`src/rtl/rgb_pkg.sv`:
```
// Shared definitions for the RGB-to-gray frame controller.
//   state_t          : controller FSM encoding (IDLE, RUN, DRAIN, DONE)
//   RGB_W / GRAY_W   : pixel widths on the RGB read side and gray write side
//   *_DEF            : default values for the controller parameters
package rgb_pkg;

  localparam int RGB_W          = 24;
  localparam int GRAY_W         = 8;
  localparam int NUM_PIX_DEF    = 76800;  // 320x240
  localparam int ADDR_W_DEF     = 17;
  localparam int PIPE_LAT_DEF   = 3;      // 1 memory + 2 datapath cycles
  localparam int FIFO_DEPTH_DEF = 4;

  typedef enum logic [1:0] {
    ST_IDLE  = 2'd0,
    ST_RUN   = 2'd1,
    ST_DRAIN = 2'd2,
    ST_DONE  = 2'd3
  } state_t;

endpackage

```
`src/rtl/gray_fifo.sv`:
```
// Synchronous result buffer between the gray datapath and the gray memory.
// Ports:
//   clk, n_rst : clock, asynchronous active-low reset (clears pointers/count)
//   push       : store push_data this cycle
//   push_data  : gray pixel to store
//   pop        : consume the head entry this cycle
//   head       : oldest stored entry (undefined while empty)
//   count      : number of stored entries
//   empty      : count == 0
// A push into an empty buffer only becomes visible at head/count on the
// following cycle; there is no fall-through path.
module gray_fifo
  import rgb_pkg::*;
#(
  parameter  int DEPTH = FIFO_DEPTH_DEF,
  parameter  int W     = GRAY_W,
  localparam int AW    = (DEPTH > 1) ? $clog2(DEPTH) : 1,
  localparam int CW    = $clog2(DEPTH + 1)
) (
  input  logic          clk,
  input  logic          n_rst,
  input  logic          push,
  input  logic [W-1:0]  push_data,
  input  logic          pop,
  output logic [W-1:0]  head,
  output logic [CW-1:0] count,
  output logic          empty
);

  logic [W-1:0]  mem [DEPTH];
  logic [AW-1:0] wr_ptr;
  logic [AW-1:0] rd_ptr;
  logic          full;
  logic          do_push;
  logic          do_pop;

  assign empty   = (count == '0);
  assign full    = (count == CW'(DEPTH));
  assign do_pop  = pop && !empty;
  // A push while full is dropped; the credit scheme upstream must make it
  // impossible, and the assertion below flags it if it ever happens.
  assign do_push = push && !full;
  assign head    = mem[rd_ptr];

  // DEPTH is a power of two, so the pointers wrap naturally.
  always_ff @(posedge clk or negedge n_rst) begin
    if (!n_rst) begin
      wr_ptr <= '0;
      rd_ptr <= '0;
      count  <= '0;
    end else begin
      if (do_push) wr_ptr <= wr_ptr + 1'b1;
      if (do_pop)  rd_ptr <= rd_ptr + 1'b1;
      case ({do_push, do_pop})
        2'b10:   count <= count + 1'b1;
        2'b01:   count <= count - 1'b1;
        default: count <= count;
      endcase
    end
  end

  always_ff @(posedge clk) begin
    if (do_push) mem[wr_ptr] <= push_data;
  end

  a_no_overflow: assert property (@(posedge clk) disable iff (!n_rst) !(push && full));

endmodule

```
`src/rtl/rgb_frame_ctrl.sv`:
```
// Frame sequencer: reads every RGB pixel of a frame, feeds it through an
// external RGB-to-gray datapath and writes the gray result to gray memory
// in the same raster order.
// Ports:
//   clk, n_rst          : clock, asynchronous active-low reset
//   start               : frame request, only looked at in IDLE
//   rd_en, rd_addr      : RGB memory read strobe / pixel index
//   rd_data             : RGB pixel, valid the cycle after rd_en
//   dp_data, dp_start   : datapath input (registered rd_data) and enable
//   gray_in             : datapath result, valid PIPE_LAT cycles after rd_en
//   wr_en, wr_addr,
//   wr_data, wr_stall   : gray memory write port with stall
//   busy, done          : frame in progress / one-cycle completion pulse
//   dbg_state           : current FSM state
// Handshakes: rd_en is a bare strobe with no back-pressure; a read is
// issued in every cycle rd_en=1. On the write side a write is transferred
// in exactly the cycles where wr_en=1, and wr_en is never raised while
// wr_stall=1 (wr_stall plays the role of an inverted ready). Reads are
// only issued while reads in flight plus buffered results leave room in
// the result buffer, so a stalled write port can never cause data loss.
module rgb_frame_ctrl
  import rgb_pkg::*;
#(
  parameter int NUM_PIX    = NUM_PIX_DEF,
  parameter int ADDR_W     = ADDR_W_DEF,
  parameter int PIPE_LAT   = PIPE_LAT_DEF,
  parameter int FIFO_DEPTH = FIFO_DEPTH_DEF
) (
  input  logic              clk,
  input  logic              n_rst,
  input  logic              start,
  output logic              rd_en,
  output logic [ADDR_W-1:0] rd_addr,
  input  logic [RGB_W-1:0]  rd_data,
  output logic [RGB_W-1:0]  dp_data,
  output logic              dp_start,
  input  logic [GRAY_W-1:0] gray_in,
  output logic              wr_en,
  output logic [ADDR_W-1:0] wr_addr,
  output logic [GRAY_W-1:0] wr_data,
  input  logic              wr_stall,
  output logic              busy,
  output logic              done,
  output state_t            dbg_state
);

  localparam int CNT_W = $clog2(FIFO_DEPTH + 1);
  localparam int INF_W = $clog2(PIPE_LAT + 1);
  localparam int SUM_W = $clog2(FIFO_DEPTH + PIPE_LAT + 1);
  localparam logic [ADDR_W-1:0] LAST = ADDR_W'(NUM_PIX - 1);

  state_t              state;
  logic [ADDR_W-1:0]   rd_cnt;
  logic [ADDR_W-1:0]   wr_cnt;
  logic [PIPE_LAT-1:0] tags;
  logic [INF_W-1:0]    inflight;
  logic [CNT_W-1:0]    fifo_count;
  logic                fifo_empty;
  logic [GRAY_W-1:0]   fifo_head;
  logic                tag_exit;
  logic [SUM_W-1:0]    credit_used;

  // The oldest tag marks the cycle in which gray_in carries a real result.
  assign tag_exit    = tags[PIPE_LAT-1];
  // Every issued read owns one buffer slot from issue until it is written,
  // so the slot budget is reads in flight plus entries already buffered.
  assign credit_used = SUM_W'(inflight) + SUM_W'(fifo_count);

  assign rd_en     = (state == ST_RUN) && (credit_used < SUM_W'(FIFO_DEPTH));
  assign rd_addr   = rd_cnt;
  assign wr_en     = !fifo_empty && !wr_stall;
  assign wr_addr   = wr_cnt;
  assign wr_data   = wr_en ? fifo_head : '0;
  assign dp_start  = (state == ST_RUN) || (state == ST_DRAIN);
  assign busy      = (state == ST_RUN) || (state == ST_DRAIN);
  assign done      = (state == ST_DONE);
  assign dbg_state = state;

  always_ff @(posedge clk or negedge n_rst) begin
    if (!n_rst) begin
      state    <= ST_IDLE;
      rd_cnt   <= '0;
      wr_cnt   <= '0;
      tags     <= '0;
      inflight <= '0;
      dp_data  <= '0;
    end else begin
      dp_data  <= rd_data;
      tags     <= (tags << 1) | PIPE_LAT'(rd_en);
      inflight <= inflight + INF_W'(rd_en) - INF_W'(tag_exit);

      // Counters saturate at the last pixel; the state change ends the frame.
      if (wr_en && (wr_cnt != LAST)) wr_cnt <= wr_cnt + 1'b1;

      case (state)
        ST_IDLE: begin
          if (start) begin
            state    <= ST_RUN;
            rd_cnt   <= '0;
            wr_cnt   <= '0;
            inflight <= '0;
            tags     <= '0;
          end
        end
        ST_RUN: begin
          if (rd_en) begin
            if (rd_cnt == LAST) state <= ST_DRAIN;
            else                rd_cnt <= rd_cnt + 1'b1;
          end
        end
        ST_DRAIN: begin
          if (wr_en && (wr_cnt == LAST)) state <= ST_DONE;
        end
        ST_DONE: state <= ST_IDLE;
        default: state <= ST_IDLE;
      endcase
    end
  end

  gray_fifo #(
    .DEPTH (FIFO_DEPTH),
    .W     (GRAY_W)
  ) u_fifo (
    .clk       (clk),
    .n_rst     (n_rst),
    .push      (tag_exit),
    .push_data (gray_in),
    .pop       (wr_en),
    .head      (fifo_head),
    .count     (fifo_count),
    .empty     (fifo_empty)
  );

endmodule

```
`config.mk`:
```
export PLATFORM = asap7
export DESIGN_NAME = rgb_frame_ctrl
export DESIGN_NICKNAME = d
export VERILOG_FILES = /design/src/rtl/rgb_pkg.sv /design/src/rtl/gray_fifo.sv /design/src/rtl/rgb_frame_ctrl.sv
export SDC_FILE = /design/constraint.sdc
export NUM_CORES = 1
export LEC_CHECK = 0
export BUFFER_PORTS_ARGS = -buffer_cell BUFx2_ASAP7_75t_R
export CAP_MARGIN = 0
export CORE_MARGIN = 1.5
export CORE_UTILIZATION = 51
export CORNER = TC
export DETAILED_ROUTE_END_ITERATION = 7
export PLACE_DENSITY = 0.85
export SLEW_MARGIN = 25
export SYNTH_ARGS = -nofsm -noshare
export SYNTH_HDL_FRONTEND = slang
export SYNTH_HIERARCHICAL = 1
export SYNTH_MINIMUM_KEEP_SIZE = 0
export SYNTH_SLANG_ARGS = --single-unit
```
`constraint.sdc`:
```
# times in ps, capacitances in fF
create_clock -name clk -period 329 [get_ports clk]
set_input_delay 65.8 -clock clk [delete_from_list [all_inputs] [get_ports clk]]
set_output_delay 65.8 -clock clk [all_outputs]
set_load 2 [all_outputs]
```
Yosys cells after proc, flatten, opt, wreduce, memory -nomap -nowiden
Memory sizes are Yosys's and may differ from the RTL's. Index checks and enable logic that the tools add are counted.

Add/subtract/negate cells: 9. Order comparisons: 1. Equal/unequal tests: 14. Mux-type cells: 20. Bitwise operators: 1. Reduce and logical (&&, ||, !) cells: 16.

Operators by type and width (number): $mux 17 (6); $add 17x1->17 const B (2); $eq 17x17->1 const B (2); $pmux 17 s2 (1); $ne 17x17->1 const B (1); $mux 2 (6); $mux 8 (1); $pmux 2 s4 (1); $reduce_and 4->1 (2); $eq 2x2->1 const B (3); $logic_and 1x1->1 (6); $mux 3 (2); $ne 2x2->1 const B (3); $pmux 3 s2 (1); $add 2x1->2 const B (2); $eq 2x1->1 const B (2); $ne 2x1->1 const B (2); $reduce_bool 2->1 (2); $add 2x3->3 (1); $add 3x1->3 const B (1); $eq 3x3->1 const B (1); $logic_not 1->1 (3); $logic_not 3->1 (1); $lt 3x3->1 const B (1); 7 further kinds (8).

Register bits: 72. Bits in writable memories: 32. Bits of input ports: 36. Logic and storage cells: 71. Memories: 1.

Memories: u_fifo.mem (depth 4, bits a word 8, read ports 1, clocked after Yosys merged registers in 0, wr ports 1, RTL line gray_fifo.sv:30) `logic [W-1:0] mem [DEPTH];`.

Longest topological paths before layout
Gate-level depths: netlist of the first run.

Word-level depth: 7. Gate-level depth with buffers: 9. Gate-level depth less buffers: 7.

Modules after synthesis
Netlist of the first run, hierarchy kept.

Modules (own cells, without submodules): rgb_frame_ctrl (times used 1, cells an instance 314, area each 46.335 um^2); gray_fifo (times used 1, cells an instance 213, area each 28.096 um^2).

Worst setup path after synthesis of the first run
No wires, ideal clock.

Kind: flip-flop to flip-flop. Start: register wr_cnt[1], in the netlist wr_addr[1]. End: register wr_cnt[16], in the netlist wr_addr[16]. Data arrival time: 316.7 ps. Required time: 302.3 ps. Slack: -14.4 ps. Cell stages (with the launch flop): 7. Path buffers: 0. Path through: DFFASRHQNx1 > OR4x1 > OR3x1 > OR5x1 > OR4x1 > OR3x1 > AOI21x1.

Word-level cells in the longest chain between the ends: 5. Elaborated cells on any way between the ends: 6.

Ends and longest elaborated chain: start, declared (RTL line rgb_frame_ctrl.sv:54) `logic [ADDR_W-1:0] wr_cnt;`; start signal, assigned (RTL line rgb_frame_ctrl.sv:93) `if (wr_en && (wr_cnt != LAST)) wr_cnt <= wr_cnt + 1'b1;`; branches (longest 2 deep; another with $add 17x1->17); $mux 17 (*) (RTL line rgb_frame_ctrl.sv:93); $mux 17 (RTL line rgb_frame_ctrl.sv:97) `if (start) begin`; $mux 17 (*) (RTL line rgb_frame_ctrl.sv:95) `case (state)`.

Every way passes the cells marked *. A chain may end at the register's enable or synchronous reset.

Worst setup path in the final report of the first run
Start: register u_fifo.count[2]. End: output rd_en.

Word-level cells in the longest chain between the ends: 3.

Ends and longest elaborated chain: start, declared (RTL line gray_fifo.sv:26) `output logic [CW-1:0] count,`; start signal, assigned (RTL line gray_fifo.sv:55) `2'b10: count <= count + 1'b1;`; start signal, assigned (RTL line gray_fifo.sv:56) `2'b01: count <= count - 1'b1;`; start signal, assigned (RTL line gray_fifo.sv:57) `default: count <= count;`; $add 2x3->3 (RTL line rgb_frame_ctrl.sv:67) `assign credit_used = SUM_W'(inflight) + SUM_W'(fifo_count);`; $lt 3x3->1 (RTL line rgb_frame_ctrl.sv:69) `assign rd_en = (state == ST_RUN) && (credit_used < SUM_W'(FIFO_DEPTH));`; $logic_and 1x1->1 (RTL line rgb_frame_ctrl.sv:69); end, declared (RTL line rgb_frame_ctrl.sv:32) `output logic rd_en,`.

No other way between the ends.

==> results.json, run 1 <==
{
  "status": "complete, but fails checks",
  "violations": "negative setup slack",
  "fmaxAchievable_mhz": 2800,
  "cts_tree": "built",
  "worstMarginPinSlew_ps": 141,
  "arrival_ps": 292,
  "final_cell_mix": "BUFx2, INVx1, DFFASRHQNx1, TIEHIx1, AO21x1",
  "grt_start_max_net_pins": 33,
  "netlist_instances": 527,
  "rsz0062_at_grt": "true",
  "dieWidth_um": 15.1,
  "pin_count": 109,
  "critical_path_class": "flop to output pin",
  "syn-cell-area_um2": 74.4,
  "yosys_most_used_dff": "DFFASRHQNx1",
  "die-area_um2": 227,
  "num-nets-final": 794,
  "setup_ws_ps": -28.5,
  "drtPass1Iterations": 4,
  "fin_hold_ws_ps": 8.21,
  "avgSynthCellArea_um2": 0.141,
  "maxCapViolCount": 0,
  "place_congestion": 0.558,
  "drc_errors": 0,
  "p_leak_nw": 70.3,
  "async_reset_ff_frac": 0.692,
  "relSlewSlack": 0.558,
  "wl_per_cell_um": 1.84,
  "yosys_warnings": 33,
  "final_common_cell": "BUFx2",
  "dp_hpwl_mm": 1.14,
  "fin_util": 0.657,
  "grt_pass1_vias": 5201,
  "critPathMaxFanout": 5,
  "core_area_um2": 143,
  "cts_sinks": 104,
  "grtUsageTotal": 0.0841,
  "insertion_delay_ps": 69,
  "num_antenna_cells": 0,
  "grt_pass1_wl_mm": 2.50,
  "drv_slew": 0,
  "period_needed_ps": 357,
  "ant_nets": 0,
  "clock_skew_ps": 6.28,
  "hp-class": "input port to asynchronous set/reset pin",
  "num_rows": 44,
  "clk_path_buf_depth": 2,
  "wirelength_mm": 1.57,
  "final_cell_area_um2": 94.0,
  "dp_slack_ps": 0.0823,
  "peakVddDrop_v": 0.00508,
  "crit_required_ps": 263,
  "yosysSeqAreaShare": 0.492,
  "first_iter_violations": 159,
  "cts_inserted_buffers": 9,
  "start_kind": "flop",
  "die_height_um": 15.1,
  "hold_viol": 0,
  "area_growth_syn_to_layout_pct": 26.3,
  "numPortBuffers": 108,
  "power_density_mw_per_mm2": 19200,
  "grt-ovfl-total": 0,
  "ys_types": 37,
  "htree_num_levels": 3,
  "fin_crit_sh": 1.09,
  "end_kind": "output pin",
  "ys_ff_latch": 104,
  "cts_root_buffer": "BUFx4",
  "clkSlewWorstSetupHoldPaths_ps": 33,
  "setup_viol_count_final": 9,
  "drive_above_1_share": 0.400,
  "dpl_cell_area_um2": 88.1,
  "vias": 5507,
  "initial_core_util": 0.520,
  "via_per_inst": 6.47
}
-- registers in the layout, summed over array words and instances (netlist names) --
name and cells:
inflight 2, rd_addr 17, tags 3, dp_data 24
dbg_state 2, u_fifo/wr_ptr 2, u_fifo/rd_ptr 2, u_fifo/count 3
wr_addr 17, u_fifo/mem 32
-- critical path, cell delays in order (launching register included) --
cell         delay, ps
DFFASRHQNx1         72
BUFx6f              25
INVx5                8
OR3x1               31
OR3x2               38
AND2x4              23
INVx3                9
BUFx6f              16
-- what timing repair did --
action	4_1_cts	5_1_grt
hold endpoints to repair	24	0
cloned	0	1
pin swaps	4	4
gates resized for setup	14	7
hold buffers	24	0
endpoints found under the setup margin	12	17
setup buffers	10	2
-- path summary, 6_finish.rpt --
| kind | endpoint | cells past startpoint | startpoint | slack, ps |
|---|---|---|---|---|
| max | rd_en | 7 | u_fifo/count[2] | -28 |
| min | wr_addr[1] | 1 | n_rst | 8 |
| max reg2reg | wr_addr[15] | 7 | wr_addr[0] | 9 |
| min reg2reg | tags[1] | 1 | tags[0] | 49 |
| max in group asynchronous | dp_data[3] | 2 | n_rst | 229 |
| min in group clk | dp_data[0] | 2 | rd_data[0] | 9 |
-- cell usage after synthesis (all sizes together) (3+ instances only) --
cell type | n | area share
AO21 | 42 | 0.050
INV | 95 | 0.056
NOR2 | 19 | 0.022
XNOR2 | 15 | 0.033
NOR3 | 4 | 0.0086
AND3 | 27 | 0.032
AOI21 | 5 | 0.0078
DFFHQN | 32 | 0.13
OR2 | 6 | 0.0071
AO31 | 4 | 0.013
OR3 | 26 | 0.031
OA211 | 17 | 0.027
NAND2 | 40 | 0.049
AND4 | 9 | 0.012
AND2 | 24 | 0.028
OR4 | 9 | 0.012
XOR2 | 3 | 0.0065
DFFASRHQN | 72 | 0.37
BUF | 23 | 0.032
OA21 | 34 | 0.047
OAI21 | 11 | 0.017
-- stage by stage --
step                      setup TNS (ps)  total power, mW  cells
final                               -209             1.81    851
after global placement                 0             1.49    798
after floorplan                    -9.13             1.38    597
after CTS                           -212             1.78    848
after detailed placement               0             1.51    798
after global routing                -304             1.87    851
-- power breakdown --
| group | internal [mW] | leakage, nW | total, mW | switching, mW |
|---|---|---|---|---|
| registers | 0.525 | 19.8 | 0.611 | 0.0867 |
| clock network | 0.0921 | 2.62 | 0.230 | 0.138 |
| logic | 0.510 | 47.8 | 0.965 | 0.456 |
| total | 1.13 | 70.3 | 1.81 | 0.680 |
-- metal layers --
metal / routed length, um / vias up / GRT usage
M7: 0 / - / 0
M3: 776 / 373 / 0.170
M6: 0 / 0 / 0
M5: 58 / 0 / 0.0287
M2: 568 / 2961 / 0.187
M4: 162 / 66 / 0.0230
M1: - / 2107 / -
-- logic make-up after synthesis --
group	Yosys count	synth area share
other	2	0.00118
AO/OA/AOI/OAI	118	0.173
buffers and inverters	118	0.0883
flip-flops	104	0.492
XOR/XNOR	18	0.0390
AND/OR/NAND/NOR	167	0.206
-- final cells by class --
type | instances | area (um^2)
Sequential cell | 104 | 36.6
Inverter | 95 | 4.26
Tap cell | 88 | 2.57
Tie cell | 72 | 3.15
Multi-Input combinational cell | 304 | 31.6
Clock inverter | 6 | 0.860
Fill cell | 699 | 49.0
Timing Repair Buffer | 172 | 13.6
Clock buffer | 10 | 1.36
No activity file was read; power rests on OpenSTA's default activity.
==> run 2, diff against run 1 <==
Settings changed: RECOVER_POWER set to 50.
==> results.json, run 2 (synthesis results as in run 1) <==
{
  "htree_num_levels": 3,
  "clk_path_buf_depth": 2,
  "clock_skew_ps": 6.37,
  "start_kind": "flop",
  "die-area_um2": 227,
  "ant_nets": 0,
  "via_per_inst": 6.47,
  "die_height_um": 15.1,
  "insertion_delay_ps": 69,
  "dieWidth_um": 15.1,
  "grt_pass1_vias": 5201,
  "end_kind": "output pin",
  "drv_slew": 0,
  "cts_root_buffer": "BUFx4",
  "fmaxAchievable_mhz": 2800,
  "largest_register_ffs": 32,
  "pin_count": 109,
  "maxCapViolCount": 0,
  "setup_ws_ps": -28.2,
  "drive_above_1_share": 0.400,
  "reg_top3": "u_fifo/mem (32), dp_data (24)",
  "grt-ovfl-total": 0,
  "fin_util": 0.656,
  "critPathMaxFanout": 5,
  "fin_hold_ws_ps": 7.42,
  "arrival_ps": 291,
  "drtPass1Iterations": 4,
  "numPortBuffers": 108,
  "worstMarginPinSlew_ps": 142,
  "setup_viol_count_final": 9,
  "place_congestion": 0.558,
  "vias": 5510,
  "relSlewSlack": 0.558,
  "drc_errors": 0,
  "grt_start_max_net_pins": 33,
  "num-nets-final": 794,
  "nFillCells": 701,
  "dp_slack_ps": 0.0823,
  "wirelength_mm": 1.57,
  "largest-register": "u_fifo/mem",
  "status": "complete, but fails checks",
  "num_rows": 44,
  "grtUsageTotal": 0.0841,
  "cts_inserted_buffers": 9,
  "first_iter_violations": 155,
  "hp-class": "input port to asynchronous set/reset pin",
  "core_area_um2": 143,
  "peakVddDrop_v": 0.00508,
  "final_cell_mix": "BUFx2, INVx1, DFFASRHQNx1, TIEHIx1, AO21x1",
  "setup_tns_ps": -209,
  "rsz0062_at_grt": "true",
  "wl_per_cell_um": 1.84,
  "final_common_cell": "BUFx2",
  "num_antenna_cells": 0,
  "fin_crit_sh": 1.09,
  "area_growth_syn_to_layout_pct": 26.2,
  "p_leak_nw": 69.9,
  "cts_tree": "built",
  "hold_viol": 0,
  "period_needed_ps": 357,
  "clkSlewWorstSetupHoldPaths_ps": 33,
  "grt_pass1_wl_mm": 2.50,
  "crit_required_ps": 263,
  "initial_core_util": 0.520,
  "violations": "negative setup slack",
  "cts_sinks": 104,
  "power_density_mw_per_mm2": 19200,
  "dp_hpwl_mm": 1.14,
  "critical_path_class": "flop to output pin"
}
-- run 2: worst paths after layout --
check	start	to	slack (ps)	cells past startpoint
setup reg to reg	wr_addr[0]	wr_addr[15]	9	7
hold reg to reg	tags[0]	tags[1]	48	1
hold / removal	n_rst	wr_addr[1]	7	1
setup / recovery	u_fifo/count[2]	rd_en	-28	7
min in group clk	rd_data[0]	dp_data[0]	9	2
max in group asynchronous	n_rst	dp_data[3]	196	2
-- run 2: final cells by class --
class	count	area, um^2	share of cell area
Tie cell	72	3.15	0.0335
Sequential cell	104	36.6	0.390
Clock inverter	6	0.860	0.00916
Multi-Input combinational cell	304	31.6	0.336
Timing Repair Buffer	172	13.5	0.144
Clock buffer	10	1.36	0.0144
Tap cell	88	2.57	0.0273
Inverter	95	4.26	0.0453
-- run 2: where the power goes --
part | switching, mW | total, mW | internal (mW)
combinational | 0.455 | 0.964 | 0.509
clock | 0.138 | 0.231 | 0.0921
sequential | 0.0867 | 0.611 | 0.525
total | 0.680 | 1.81 | 1.13
-- run 2: routing by layer --
layer  global-route usage  vias to the layer above  wire, um
M6                      0                        0         0
M7                      0                        -         0
M2                  0.187                     2958       572
M4                 0.0230                       68       159
M3                  0.170                      377       775
M5                 0.0287                        0        59
M1                      -                     2107         -
-- run 2: critical path: stages, from the launching register on --
cell and delay (ps):
DFFASRHQNx1 72, BUFx6f 25, INVx5 8, OR3x1 31, OR3x2 38, AND2x4 23, INVx3 8, BUFx6f 16
-- run 2: per-stage QoR --
stage,power [mW],cells,cell area (um^2)
finish,1.81,851,93.9
detailed placement,1.51,798,88.1
global route,1.87,851,93.9
floorplan,1.38,597,77.5
global placement,1.49,798,88.1
CTS,1.78,848,93.3
-- run 2: timing repair --
action / in CTS / in global routing
pin swaps: 4 / 4
hold buffers: 24 / 0
cloned: 0 / 1
hold endpoints to repair: 24 / 0
setup endpoints to repair: 12 / 17
resized for setup: 14 / 7
setup buffers: 10 / 2
==> run 3, diff against run 2 <==
==> constraint.sdc (replaced) <==
# times in ps, capacitances in fF
create_clock -name clk -period 329 [get_ports clk]
set_input_delay 32.9 -clock clk [delete_from_list [all_inputs] [get_ports clk]]
set_output_delay 32.9 -clock clk [all_outputs]
set_load 2 [all_outputs]
==> results.json, run 3 (synthesis results as in run 1) <==
{
  "status": "complete, but fails checks",
  "violations": "negative hold slack",
  "final_cell_mix": "BUFx2, INVx1, DFFASRHQNx1, TIEHIx1, BUFx3",
  "fmaxAchievable_mhz": 3040,
  "numPortBuffers": 108,
  "grt_pass1_vias": 5543,
  "clkSlewWorstSetupHoldPaths_ps": 29,
  "initial_core_util": 0.520,
  "start_kind": "flop",
  "arrival_ps": 296,
  "power_mw": 1.80,
  "nFillCells": 660,
  "htree_num_levels": 3,
  "power_density_mw_per_mm2": 18400,
  "via_per_inst": 6.47,
  "num-nets-final": 854,
  "setup_viol_count_final": 0,
  "p_int_mw": 1.14,
  "pwr-share-comb": 0.548,
  "wl_m2_um": 601,
  "regArea_um2": 36.6,
  "multi_input_area_um2": 31.4,
  "fin_hold_ws_ps": -0.0492,
  "drv_slew": 0,
  "num_rows": 44,
  "drtPass1Iterations": 4,
  "num_antenna_cells": 0,
  "grt_start_max_net_pins": 39,
  "p_leak_nw": 74.0,
  "core_area_um2": 143,
  "peakVddDrop_v": 0.00538,
  "grt_pass1_wl_mm": 2.65,
  "first_iter_violations": 160,
  "cts_root_buffer": "BUFx4",
  "m3_length_um": 855,
  "pin_count": 109,
  "die_height_um": 15.1,
  "area_growth_syn_to_layout_pct": 31.4,
  "pwr-share-clk": 0.111,
  "final_common_cell": "BUFx2",
  "dr_wl_m4_um": 163,
  "hp-class": "input port to asynchronous set/reset pin",
  "dp_hpwl_mm": 1.13,
  "power.switching_mw": 0.665,
  "die-area_um2": 227,
  "maxCapViolCount": 0,
  "dieWidth_um": 15.1,
  "wl_per_cell_um": 1.85,
  "cts_tree": "built",
  "period_needed_ps": 329,
  "switching_share": 0.369,
  "vias": 5893,
  "ant_nets": 0,
  "relSlewSlack": 0.466,
  "hold_viol": 1,
  "fin_crit_sh": 0.999,
  "worstMarginPinSlew_ps": 171,
  "end_kind": "output pin",
  "insertion_delay_ps": 67,
  "clk_path_buf_depth": 2,
  "clock_skew_ps": 4.63,
  "cts_inserted_buffers": 9,
  "reg_top3": "u_fifo/mem (32), dp_data (24)",
  "critPathMaxFanout": 8,
  "rsz0062_at_grt": "true",
  "place_congestion": 0.558,
  "wirelength_mm": 1.69,
  "drive_above_1_share": 0.443,
  "largest-register": "u_fifo/mem",
  "grtUsageTotal": 0.0888,
  "pwr-share-seq": 0.341,
  "crit_required_ps": 296,
  "grt-ovfl-total": 0,
  "cts_sinks": 104,
  "critical_path_class": "flop to output pin",
  "largest_register_ffs": 32,
  "drc_errors": 0
}
-- run 3: final timing paths --
| check | from | to | slack [ps] | cells past startpoint |
|---|---|---|---|---|
| max | u_fifo/rd_ptr[0] | wr_data[4] | 0.4 | 6 |
| min | n_rst | wr_addr[1] | -0.05 | 2 |
| max reg2reg | rd_addr[6] | rd_addr[1] | 6 | 6 |
| min reg2reg | tags[1] | tags[2] | 53 | 1 |
| max in group asynchronous | n_rst | u_fifo/count[0] | 181 | 3 |
| min in group clk | start | dbg_state[0] | 7 | 3 |
-- run 3: layout make-up --
type / instances / area share
Clock buffer: 14 / 0.0152
Clock inverter: 2 / 0.00164
Inverter: 95 / 0.0435
Multi-Input combinational cell: 303 / 0.321
Sequential cell: 104 / 0.374
Tap cell: 88 / 0.0262
Tie cell: 72 / 0.0322
Timing Repair Buffer: 233 / 0.186
-- run 3: power by group through the flow --
stage	logic, mW	registers, mW	clock network (mW)
detailed placement	0.877	0.627	0
CTS	0.934	0.611	0.203
floorplan	0.756	0.620	0
global placement	0.865	0.623	0
finish	0.987	0.614	0.200
global route	1.03	0.621	0.212
-- run 3: critical path: stages (launching register included) --
cell and delay (ps):
DFFASRHQNx1 81, BUFx10 37, NAND2x1 10, OA211x2 36
AO21x1 23, AND2x2 21, BUFx3 19
-- run 3: routing by layer --
layer  vias to the layer above  global-route usage
M3                         401               0.184
M4                          72              0.0248
M6                           0                   0
M2                        3195               0.192
M5                           2              0.0300
M1                        2223                   -
M7                           -                   0
-- run 3: stage by stage --
stage / setup slack (ps) / TNS (ps) / utilization / std cells / instance area (um^2)
floorplan: -9.13 / -9.13 / - / 597 / 77.5
global placement: 16.7 / 0 / 0.614 / 795 / 87.8
detailed placement: 9.85 / 0 / 0.614 / 795 / 87.8
CTS: -0.571 / -0.571 / 0.674 / 901 / 96.4
global route: -8.40 / -42.0 / 0.684 / 911 / 97.8
finish: 0.428 / 0 / 0.684 / 911 / 97.8
-- run 3: what timing repair did --
action | in CTS | in global routing
gates resized for setup | 7 | 20
pin swaps | 3 | 6
gates cloned | 0 | 2
hold endpoints to repair | 83 | 0
endpoints found under the setup margin | 9 | 15
setup buffers | 10 | 8
hold buffers | 81 | 0
